[src/rtl/shift_reg_ctrl.sv]
// Serializes parallel words LSB first into the shift_reg_8bit serial_in/en pins.
// Adds a programmable idle gap between frames and supports synchronous abort.
module shift_reg_ctrl #(
    parameter int WIDTH = 8,
    parameter int GAP   = 1
) (
    input  logic             clk,
    input  logic             reset,
    input  logic [WIDTH-1:0] tx_data,
    input  logic             tx_valid,
    output logic             tx_ready,
    input  logic             abort,
    output logic             sr_serial_in,
    output logic             sr_en,
    output logic             busy,
    output logic             frame_done,
    output logic             frame_aborted
);

    localparam int CNT_W    = $clog2(WIDTH);
    localparam int GAP_W    = $clog2(GAP + 2);
    localparam int GAP_LOAD = (GAP > 0) ? GAP - 1 : 0;

    typedef enum logic [1:0] {
        S_IDLE  = 2'd0,
        S_SHIFT = 2'd1,
        S_GAP   = 2'd2
    } state_t;

    state_t             state_r;
    state_t             state_s;
    logic [WIDTH-1:0]   hold_r;
    logic [CNT_W-1:0]   cnt_r;
    logic [GAP_W-1:0]   gap_cnt_r;

    logic               accept_s;
    logic               last_shift_s;
    logic               gap_done_s;

    logic               tx_ready_r;
    logic               sr_en_r;
    logic               sr_serial_in_r;
    logic               busy_r;
    logic               frame_done_r;
    logic               frame_aborted_r;

    logic               ready_s;
    logic               en_s;
    logic               bit_s;
    logic               busy_s;
    logic               done_s;
    logic               aborted_s;

    assign accept_s     = (state_r == S_IDLE) & tx_valid & tx_ready_r;
    assign last_shift_s = (cnt_r == CNT_W'(WIDTH - 1));
    assign gap_done_s   = (gap_cnt_r == GAP_W'(0));

    // State register
    always_ff @(posedge clk or posedge reset) begin
        if (reset) begin
            state_r <= S_IDLE;
        end else begin
            state_r <= state_s;
        end
    end

    // Next-state decode; abort in SHIFT or GAP always returns to IDLE
    always_comb begin
        state_s = state_r;
        case (state_r)
            S_IDLE: begin
                if (accept_s) begin
                    state_s = S_SHIFT;
                end else begin
                    state_s = S_IDLE;
                end
            end
            S_SHIFT: begin
                if (abort) begin
                    state_s = S_IDLE;
                end else if (last_shift_s) begin
                    state_s = (GAP > 0) ? S_GAP : S_IDLE;
                end else begin
                    state_s = S_SHIFT;
                end
            end
            S_GAP: begin
                if (abort || gap_done_s) begin
                    state_s = S_IDLE;
                end else begin
                    state_s = S_GAP;
                end
            end
            default: state_s = S_IDLE;
        endcase
    end

    // Next values of the registered outputs; abort suppresses the pending shift
    always_comb begin
        en_s      = 1'b0;
        bit_s     = 1'b0;
        aborted_s = 1'b0;
        case (state_r)
            S_SHIFT: begin
                en_s      = ~abort;
                bit_s     = ~abort & hold_r[cnt_r];
                aborted_s = abort;
            end
            default: begin
                en_s      = 1'b0;
                bit_s     = 1'b0;
                aborted_s = 1'b0;
            end
        endcase
        ready_s = (state_s == S_IDLE);
        busy_s  = (state_s != S_IDLE);
        // Last enable just went out and the sequencer has left SHIFT without abort
        done_s  = sr_en_r & (state_r != S_SHIFT);
    end

    // Word holding, bit counter and gap counter
    always_ff @(posedge clk or posedge reset) begin
        if (reset) begin
            hold_r    <= {WIDTH{1'b0}};
            cnt_r     <= CNT_W'(0);
            gap_cnt_r <= GAP_W'(0);
        end else begin
            case (state_r)
                S_IDLE: begin
                    if (accept_s) begin
                        hold_r <= tx_data;
                    end
                    cnt_r <= CNT_W'(0);
                end
                S_SHIFT: begin
                    cnt_r     <= (abort || last_shift_s) ? CNT_W'(0) : cnt_r + CNT_W'(1);
                    gap_cnt_r <= GAP_W'(GAP_LOAD);
                end
                S_GAP: begin
                    if (!gap_done_s) begin
                        gap_cnt_r <= gap_cnt_r - GAP_W'(1);
                    end
                end
                default: begin
                    cnt_r     <= CNT_W'(0);
                    gap_cnt_r <= GAP_W'(0);
                end
            endcase
        end
    end

    // Output registers
    always_ff @(posedge clk or posedge reset) begin
        if (reset) begin
            tx_ready_r      <= 1'b1;
            sr_en_r         <= 1'b0;
            sr_serial_in_r  <= 1'b0;
            busy_r          <= 1'b0;
            frame_done_r    <= 1'b0;
            frame_aborted_r <= 1'b0;
        end else begin
            tx_ready_r      <= ready_s;
            sr_en_r         <= en_s;
            sr_serial_in_r  <= bit_s;
            busy_r          <= busy_s;
            frame_done_r    <= done_s;
            frame_aborted_r <= aborted_s;
        end
    end

    assign tx_ready      = tx_ready_r;
    assign sr_en         = sr_en_r;
    assign sr_serial_in  = sr_serial_in_r;
    assign busy          = busy_r;
    assign frame_done    = frame_done_r;
    assign frame_aborted = frame_aborted_r;

endmodule

[config.mk]
export PLATFORM = ihp-sg13g2
export DESIGN_NAME = shift_reg_ctrl
export DESIGN_NICKNAME = d
export VERILOG_FILES = /design/src/rtl/shift_reg_ctrl.sv
export SDC_FILE = /design/constraint.sdc
export NUM_CORES = 1
export LEC_CHECK = 0
export ABC_AREA = 1
export BUFFER_PORTS_ARGS = -buffer_cell sg13g2_buf_4
export CAP_MARGIN = 10
export CORE_AREA = 20 20 83 86
export DETAILED_ROUTE_END_ITERATION = 10
export DIE_AREA = 0 0 103 106
export GPL_ROUTABILITY_DRIVEN = 0
export PLACE_DENSITY = 0.69
export SLEW_MARGIN = 0
export SYNTH_ARGS = -nofsm -noshare
export SYNTH_HDL_FRONTEND = slang
export SYNTH_SLANG_ARGS = --single-unit
[constraint.sdc]
create_clock -name clk -period 1.04 [get_ports clk]
set_input_delay 0.052 -clock clk [delete_from_list [all_inputs] [get_ports clk]]
set_output_delay 0.052 -clock clk [all_outputs]
set_load 0.1 [all_outputs]
# Yosys cells after proc, flatten, opt, wreduce, memory -nomap -nowiden
# Index checks and enable logic that the tools add are counted.
# classes
n_reduce_logical	8
order_cmp	1
mux	14
n_bitwise	6
eq_ne	5
n_addsub	2
# op_table
operator	count
$mux W2	4
$logic_not A2 Y1	3
$pmux W2 S3	1
$pmux W3 S2	1
$mux W1	5
$and A1 B1 Y1	4
$lt A3 B4 Y1 const B	1
$pmux W2 S2	1
$reduce_and A2 Y1	2
$add A3 B1 Y3 const B	1
$bmux W1 S3	1
$eq A3 B3 Y1 const B	1
$mux W3	1
$eq A2 B1 Y1 const B	1
$eq A2 B2 Y1 const B	1
$logic_or A1 B1 Y1	2
$ne A2 B1 Y1 const B	1
$ne A2 B2 Y1 const B	1
$not A1 Y1	2
$reduce_bool A2 Y1	1
$sub A2 B1 Y2 const B	1
# totals
output_inout_bits	6
ff_bits	21
word_cells	46

# Depth between registers and ports, before layout
# Gate-level depths: netlist (run 1).
# logic_depth
ltp_word	6
depth_mapped	6
mapped_depth_nobuf	6

# Least setup slack after synthesis (run 1)
# Ideal clock, no wire load.
# synth_path
path_type	register to register
from	reg tx_ready_r (netlist: tx_ready)
to	reg hold_r[5]
synth_period_minus_slack_ns	0.848
path_buffers	1
path_slack_ns	0.192
t_required_ns	0.914
path_stages_with_launch	7
t_arrival_ns	0.721
path_cell_list	dfrbpq_1 > inv_4 > nand2_2 > nor3_2 > buf_8 > nand2_2 > o21ai_1
# synth_via
elab_chain_cells	2
# synth_lines
item	line	rtl
from (decl)	40	logic tx_ready_r;
from (signal assigned)	162	tx_ready_r <= ready_s;
$and A1 B1 Y1	54	assign accept_s = (state_r == S_IDLE) & tx_valid & tx_ready_r;
$reduce_and A2 Y1 (no line)	-	
to (signal assigned)	124	hold_r <= {WIDTH{1'b0}};
to (signal assigned)	131	hold_r <= tx_data;
to (decl)	32	logic [WIDTH-1:0] hold_r;
# No other way between the ends.
# A chain may end at the register's enable or synchronous reset.

# Worst setup path in the final report (run 1)
# layout_path
from	reg state_r[0]
to	reg hold_r[7]
# layout_via
elab_chain_cells	4
# layout_lines
item	line	rtl
from (decl)	30	state_t state_r;
from (signal assigned)	63	state_r <= state_s;
$logic_not A2 Y1 (*)	54, 128	
$and A1 B1 Y1 (2 in a row)	54	
$reduce_and A2 Y1 (no line) (*)	-	
# Every way passes the cells marked *; elsewhere a longest branch is shown, timed or not.

==> results.yml, run 1 <==
run_status:
  status: "completed"
cells_and_area:
  num-fill-cells: 224
  nets: 144
  drive_above_1_share: 0.241
  regArea_mm2: 0.00103
  stdcell_count: 133
  areaGrowthSynthToFinish_pct: 20.7
  multi_input_area_um2: 532
  finish.utilization: 0.545
  antenna_cells: 0
timing:
  hold-worst-slack_ns: 0.0135
  clock.fmax_mhz: 1110
  worst_pin_slew_ns: 0.241
  grt_setup_unrepaired: "no"
  final.min_clock_period_ns: 0.904
  drv_fanout: 0
  finalCritPeriodShare: 0.869
  slew_violations: 0
  maxSlewHeadroom: 0.904
  final_hold_viol_count: 0
  setup_viol: 0
  fin_worst_skew_ns: 0.00271
  finalSetupTns_ns: 0
clock_tree:
  numCtsBuffers: 5
  cts.path.max_buffers: 2
  cts.clk_slew.worst_paths_ns: 0.06
  clk_latency_ns: 0.20
  cts-root-buf: "buf_2"
  htree_levels: 2
  postCtsResizedCells: 0
  cts_tree: "built"
  cts.sinks: 21
  postCtsSetupBuffers: 0
floorplan:
  num_io_pins: 18
  die_area_mm2: 0.0109
  taps: 0
  die_h_um: 106
  start_util: 0.451
  core-area_mm2: 0.00377
  die_w_um: 103
  rows: 16
critical_path:
  required_ns: 1.11
  worstPathMaxFanout: 7
  critPathCaptureType: "flip-flop"
  reg2reg_depth: 4
  cp-start-kind: "flip-flop"
  cp.arrival_ns: 0.97
  crit_type: "reg -> reg"
synth:
  yosysSeqAreaShare: 0.604
  synth_nets: 115
  synth_comb_area_leader: "simple AND/OR/NAND/NOR gates"
  synth-xor-area-share: 0
  netlist_area_mm2: 0.00170
  synth-seq-cells: 21
  synth-compound-area-share: 0.0703
  synth_area_per_cell_um2: 16.5
  synthDistinctLibCells: 18
  yosys.area_share.simple: 0.242
  synthMuxAreaShare: 0
  postSynthCellCount: 103
  ys_warn_count: 1
hold_path:
  min_path_type: "in -> reg"
  whs_path_depth: 3
detailed_routing:
  avgViaCountPerCell: 5.27
  drtAntennaViolNets: 0
  route.metal3.wl_mm: 1.12
  wl_per_cell_um: 20.0
  remaining_drc_errors: 0
  dr.first_iter.drc_count: 35
  drt-total-wl_mm: 2.66
  metal2Wirelength_mm: 1.53
  highest_layer: "Metal4"
  vias: 701
  drt_first_pass_iters: 3
  wl_metal4_um: 11
place:
  placed_cells: 123
  port_buffers: 17
  dpl.hpwl_mm: 2.07
global_route:
  grt_first_pass_wirelength_mm: 4.64
  grt_max_degree: 9
  gr-usage-all-layers: 0.0396
  gr-total-overflow: 0
  antenna_found_initial: 0
  grt_pass1_vias: 762
power_and_ir_drop:
  powerDensity_mw_per_mm2: 1160
  vdd_drop_max_v: 0.00734
  total_leakage_power_nw: 116
job:
  cap_viol_max_count: 0
==> registers in the layout, indices dropped and copies added, names as in the netlist <==
| register | count |
|---|---|
| state_r | 2 |
| frame_aborted | 1 |
| busy | 1 |
| hold_r | 8 |
| frame_done | 1 |
| sr_en | 1 |
| gap_cnt_r | 2 |
| cnt_r | 3 |
| sr_serial_in | 1 |
| tx_ready | 1 |
==> logic make-up (layout without fill, tap and decap cells) <==
logic type             count (synthesis)  after routing
AO/OA/AOI/OAI                         13             13
buffers and inverters                 21             51
flip-flops                            21             21
AND/OR/NAND/NOR                       48             48
==> area by class of cell <==
type                            instances  area share
Inverter                               20      0.0583
Multi-Input combinational cell         61       0.259
Sequential cell                        21       0.500
Clock buffer                            5      0.0221
Timing Repair Buffer                   23       0.153
Clock inverter                          3     0.00794
==> through the flow <==
step	setup slack (ns)	total power (W)	instance area, um2
finish	0.136	0.00238	2060
CTS	0.131	0.00240	2020
global placement	0.204	0.00212	1960
floorplan	0.192	0.00196	1700
detailed placement	0.167	0.00213	1960
global route	0.0513	0.00250	2060
==> placed cells by master (no fill, tap or decap) <==
master,n
inv_1,21
nand2_1,21
dfrbpq_1,21
buf_4,17
o21ai_1,10
nor2_1,8
buf_2,8
nand3_1,6
nand2_2,3
inv_4,2
nor3_2,2
nor3_1,2
a21oi_1,2
nor2b_1,2
dlygate4sd3_1,2
nand4_1,1
nand2b_1,1
and3_1,1
nand3b_1,1
a22oi_1,1
buf_1,1
==> synth_stat cells (all sizes together) <==
cell type,number,share of area
nand2,24,0.11
dfrbpq,21,0.60
inv,20,0.070
o21ai,10,0.053
nor2,8,0.034
nand3,6,0.032
nor3,4,0.030
a21oi,2,0.011
nor2b,2,0.011
a22oi,1,0.0064
and3,1,0.0075
buf,1,0.014
nand2b,1,0.0053
nand3b,1,0.0075
nand4,1,0.0064
==> layer usage <==
| metal | vias up | GRT usage |
|---|---|---|
| Metal4 | 0 | 0 |
| Metal1 | 397 | - |
| Metal5 | - | 0 |
| Metal2 | 298 | 0.109 |
| Metal3 | 6 | 0.0569 |
==> worst paths after layout <==
kind,startpoint,end,slack [ns]
worst max-delay path,state_r[0]$_DFF_PP0_,hold_r[7]$_DFFE_PP0P_,0.14
worst min-delay path,tx_data[5],hold_r[5]$_DFFE_PP0P_,0.01
worst max register to register,state_r[0]$_DFF_PP0_,hold_r[7]$_DFFE_PP0P_,0.14
worst min register to register,sr_en$_DFF_PP0_,frame_done$_DFF_PP0_,0.28
max in group asynchronous,reset,frame_done$_DFF_PP0_,0.65
min in group asynchronous,reset,busy$_DFF_PP0_,0.18
==> worst max-delay path: stages, from the launching register on <==
cell and delay, ns:
dfrbpq_1 0.25, nor3_2 0.24, buf_2 0.18, nand2_1 0.06, o21ai_1 0.05
==> power breakdown <==
| part | total, W | internal (W) | switching, W |
|---|---|---|---|
| logic | 0.000621 | 0.000209 | 0.000412 |
| registers | 0.00149 | 0.00141 | 0.0000835 |
| clock network | 0.000274 | 0.000105 | 0.000169 |
| total | 0.00238 | 0.00172 | 0.000665 |
==> repair_timing <==
| action | in CTS | in global routing |
|---|---|---|
| hold buffers | 0 | 2 |
| endpoints found under the hold margin | 0 | 2 |
| endpoints found under the setup margin | 0 | 0 |
No activity file was read; power rests on OpenSTA's default activity.
==> run 2, diff against run 1 <==
==> constraint.sdc (replaced) <==
create_clock -name clk -period 0.87 [get_ports clk]
set_input_delay 0.0435 -clock clk [delete_from_list [all_inputs] [get_ports clk]]
set_output_delay 0.0435 -clock clk [all_outputs]
set_load 0.1 [all_outputs]
==> results.yml, run 2 (same netlist as run 1, synthesis figures left out) <==
timing:
  slew_violations: 0
  finalWorstSetupSlack_ns: 0.0603
  fin_worst_skew_ns: 0.00759
  clock.fmax_mhz: 1240
  drv_fanout: 0
  grt_setup_unrepaired: "no"
  maxSlewHeadroom: 0.915
  setup_viol: 0
  finalCritPeriodShare: 0.931
  final_hold_viol_count: 0
  final.min_clock_period_ns: 0.810
  finalSetupTns_ns: 0
  worst_pin_slew_ns: 0.214
cells_and_area:
  reg.largest.list: "hold_r (8), cnt_r (3)"
  finish.utilization: 0.576
  antenna_cells: 0
  largest_reg_flops: 8
  regArea_mm2: 0.00104
  areaGrowthSynthToFinish_pct: 27.6
  num-fill-cells: 207
  drive_above_1_share: 0.273
  multi_input_area_um2: 535
  regMostFlops: "hold_r"
  nets: 150
  layout_common_cells: "inv_1 (21), nand2_1 (21), buf_4 (18)"
detailed_routing:
  wl_metal4_um: 48
  avgViaCountPerCell: 5.21
  dr.first_iter.drc_count: 48
  drt-total-wl_mm: 2.72
  wl_per_cell_um: 19.6
  metal2Wirelength_mm: 1.54
  route.metal3.wl_mm: 1.14
  drt_first_pass_iters: 4
  drtAntennaViolNets: 0
  vias: 724
  remaining_drc_errors: 0
power_and_ir_drop:
  switching_share: 0.280
  p_int_w: 0.00209
  powerDensity_mw_per_mm2: 1330
  power_switching_w: 0.000811
  power_frac_comb: 0.267
  pwr-share-seq: 0.618
  power_w: 0.00290
  total_leakage_power_nw: 114
  vdd_drop_max_v: 0.0167
  power_frac_clock: 0.116
clock_tree:
  htree_levels: 2
  cts.sinks: 21
  cts.path.max_buffers: 2
  numCtsBuffers: 5
  cts-root-buf: "buf_2"
  cts_tree: "built"
  cts.clk_slew.worst_paths_ns: 0.07
  clk_latency_ns: 0.20
critical_path:
  required_ns: 0.95
  critPathCaptureType: "flip-flop"
  max_stage_delay_ns: 0.24
  cp-start-kind: "flip-flop"
  worstPathMaxFanout: 5
  r2r_setup_slack_ns: 0.06
  crit_type: "reg -> reg"
  path_buf_inv: 1
  cp.arrival_ns: 0.89
  crit_slowest_cell: "dfrbpq_2"
  path_common_cell: "nand2_1"
  worstPathCellList: "inv_4 > nor3_2 > nand2_1 > nand2_1 > nand2b_1"
  path_delay_family: "simple AND/OR/NAND/NOR gates"
global_route:
  gr-total-overflow: 0
  grt_first_pass_wirelength_mm: 4.33
  antenna_found_initial: 0
  grt_pass1_vias: 725
  grt_max_degree: 9
  gr-usage-all-layers: 0.0383
floorplan:
  die_h_um: 106
  taps: 0
  rows: 16
  num_io_pins: 18
  start_util: 0.451
  die_area_mm2: 0.0109
  die_w_um: 103
  core-area_mm2: 0.00377
place:
  port_buffers: 17
  dpl.hpwl_mm: 2.11
  pre_cts_ws_ns: -0.00933
run_status:
  status: "completed"
hold_path:
  min_path_type: "in -> reg"
job:
  cap_viol_max_count: 0
==> run 2: cell types whose count changed in the layout (fill, tap and decap cells not counted) <==
| cell | delta |
|---|---|
| buf_2 | -2 |
| dfrbpq_1 | -4 |
| buf_1 | +2 |
| dfrbpq_2 | +4 |
| buf_8 | +2 |
| nor2_2 | +1 |
| buf_4 | +1 |
| dlygate4sd3_1 | +3 |
| nor2_1 | -1 |
==> run 2: layer usage <==
| layer | track usage | up-vias | share of wire |
|---|---|---|---|
| Metal2 | 0.0998 | 304 | 0.56 |
| Metal4 | 0 | 0 | 0.018 |
| Metal5 | 0 | - | 0 |
| Metal3 | 0.0596 | 13 | 0.42 |
| Metal1 | - | 407 | - |
==> run 2: stage by stage <==
step | area (um2) | cells | hold WS, ns
floorplan | 1700 | 103 | 0.121
global placement | 2010 | 125 | 0.204
detailed placement | 2010 | 125 | 0.209
CTS | 2110 | 136 | 0.00264
global route | 2170 | 139 | 0.00144
finish | 2170 | 139 | 0.0123
==> run 2: power groups by stage <==
stage / combinational [W] / sequential, W / clock, W
global route: 0.000836 / 0.00181 / 0.000384
detailed placement: 0.000754 / 0.00181 / 0
finish: 0.000773 / 0.00179 / 0.000336
CTS: 0.000768 / 0.00179 / 0.000346
floorplan: 0.000371 / 0.00197 / 0
global placement: 0.000739 / 0.00180 / 0
==> run 2: final cells by class <==
type / count / share of cell area
clock buffers: 5 / 0.0209
clock inverters: 3 / 0.00751
inverters: 20 / 0.0551
multi-input cells: 61 / 0.246
flip-flops and latches: 21 / 0.477
repair buffers: 29 / 0.194
==> run 2: what timing repair did <==
action / 4_1_cts / 5_1_grt
pin swaps: 1 / 0
setup endpoints to repair: 2 / 8
hold buffers: 2 / 3
setup buffers: 1 / 0
hold endpoints to repair: 2 / 3
gates resized for setup: 0 / 6
==> run 2: worst reg2reg max path, stage by stage, from the launching register on <==
cell and delay (ns):
dfrbpq_2 0.24, inv_4 0.05, nor3_2 0.14, nand2_1 0.11
nand2_1 0.07, nand2b_1 0.09
==> run 2: worst paths after layout <==
kind | cells after the start | startpoint | endpoint
min reg2reg | 2 | sr_en$_DFF_PP0_ | frame_done$_DFF_PP0_
max | 5 | state_r[0]$_DFF_PP0_ | tx_ready$_DFF_PP1_
max reg2reg | 5 | state_r[0]$_DFF_PP0_ | tx_ready$_DFF_PP1_
max in group asynchronous | 3 | reset | hold_r[5]$_DFFE_PP0P_
min in group asynchronous | 2 | reset | state_r[0]$_DFF_PP0_
min | 3 | tx_data[5] | hold_r[5]$_DFFE_PP0P_
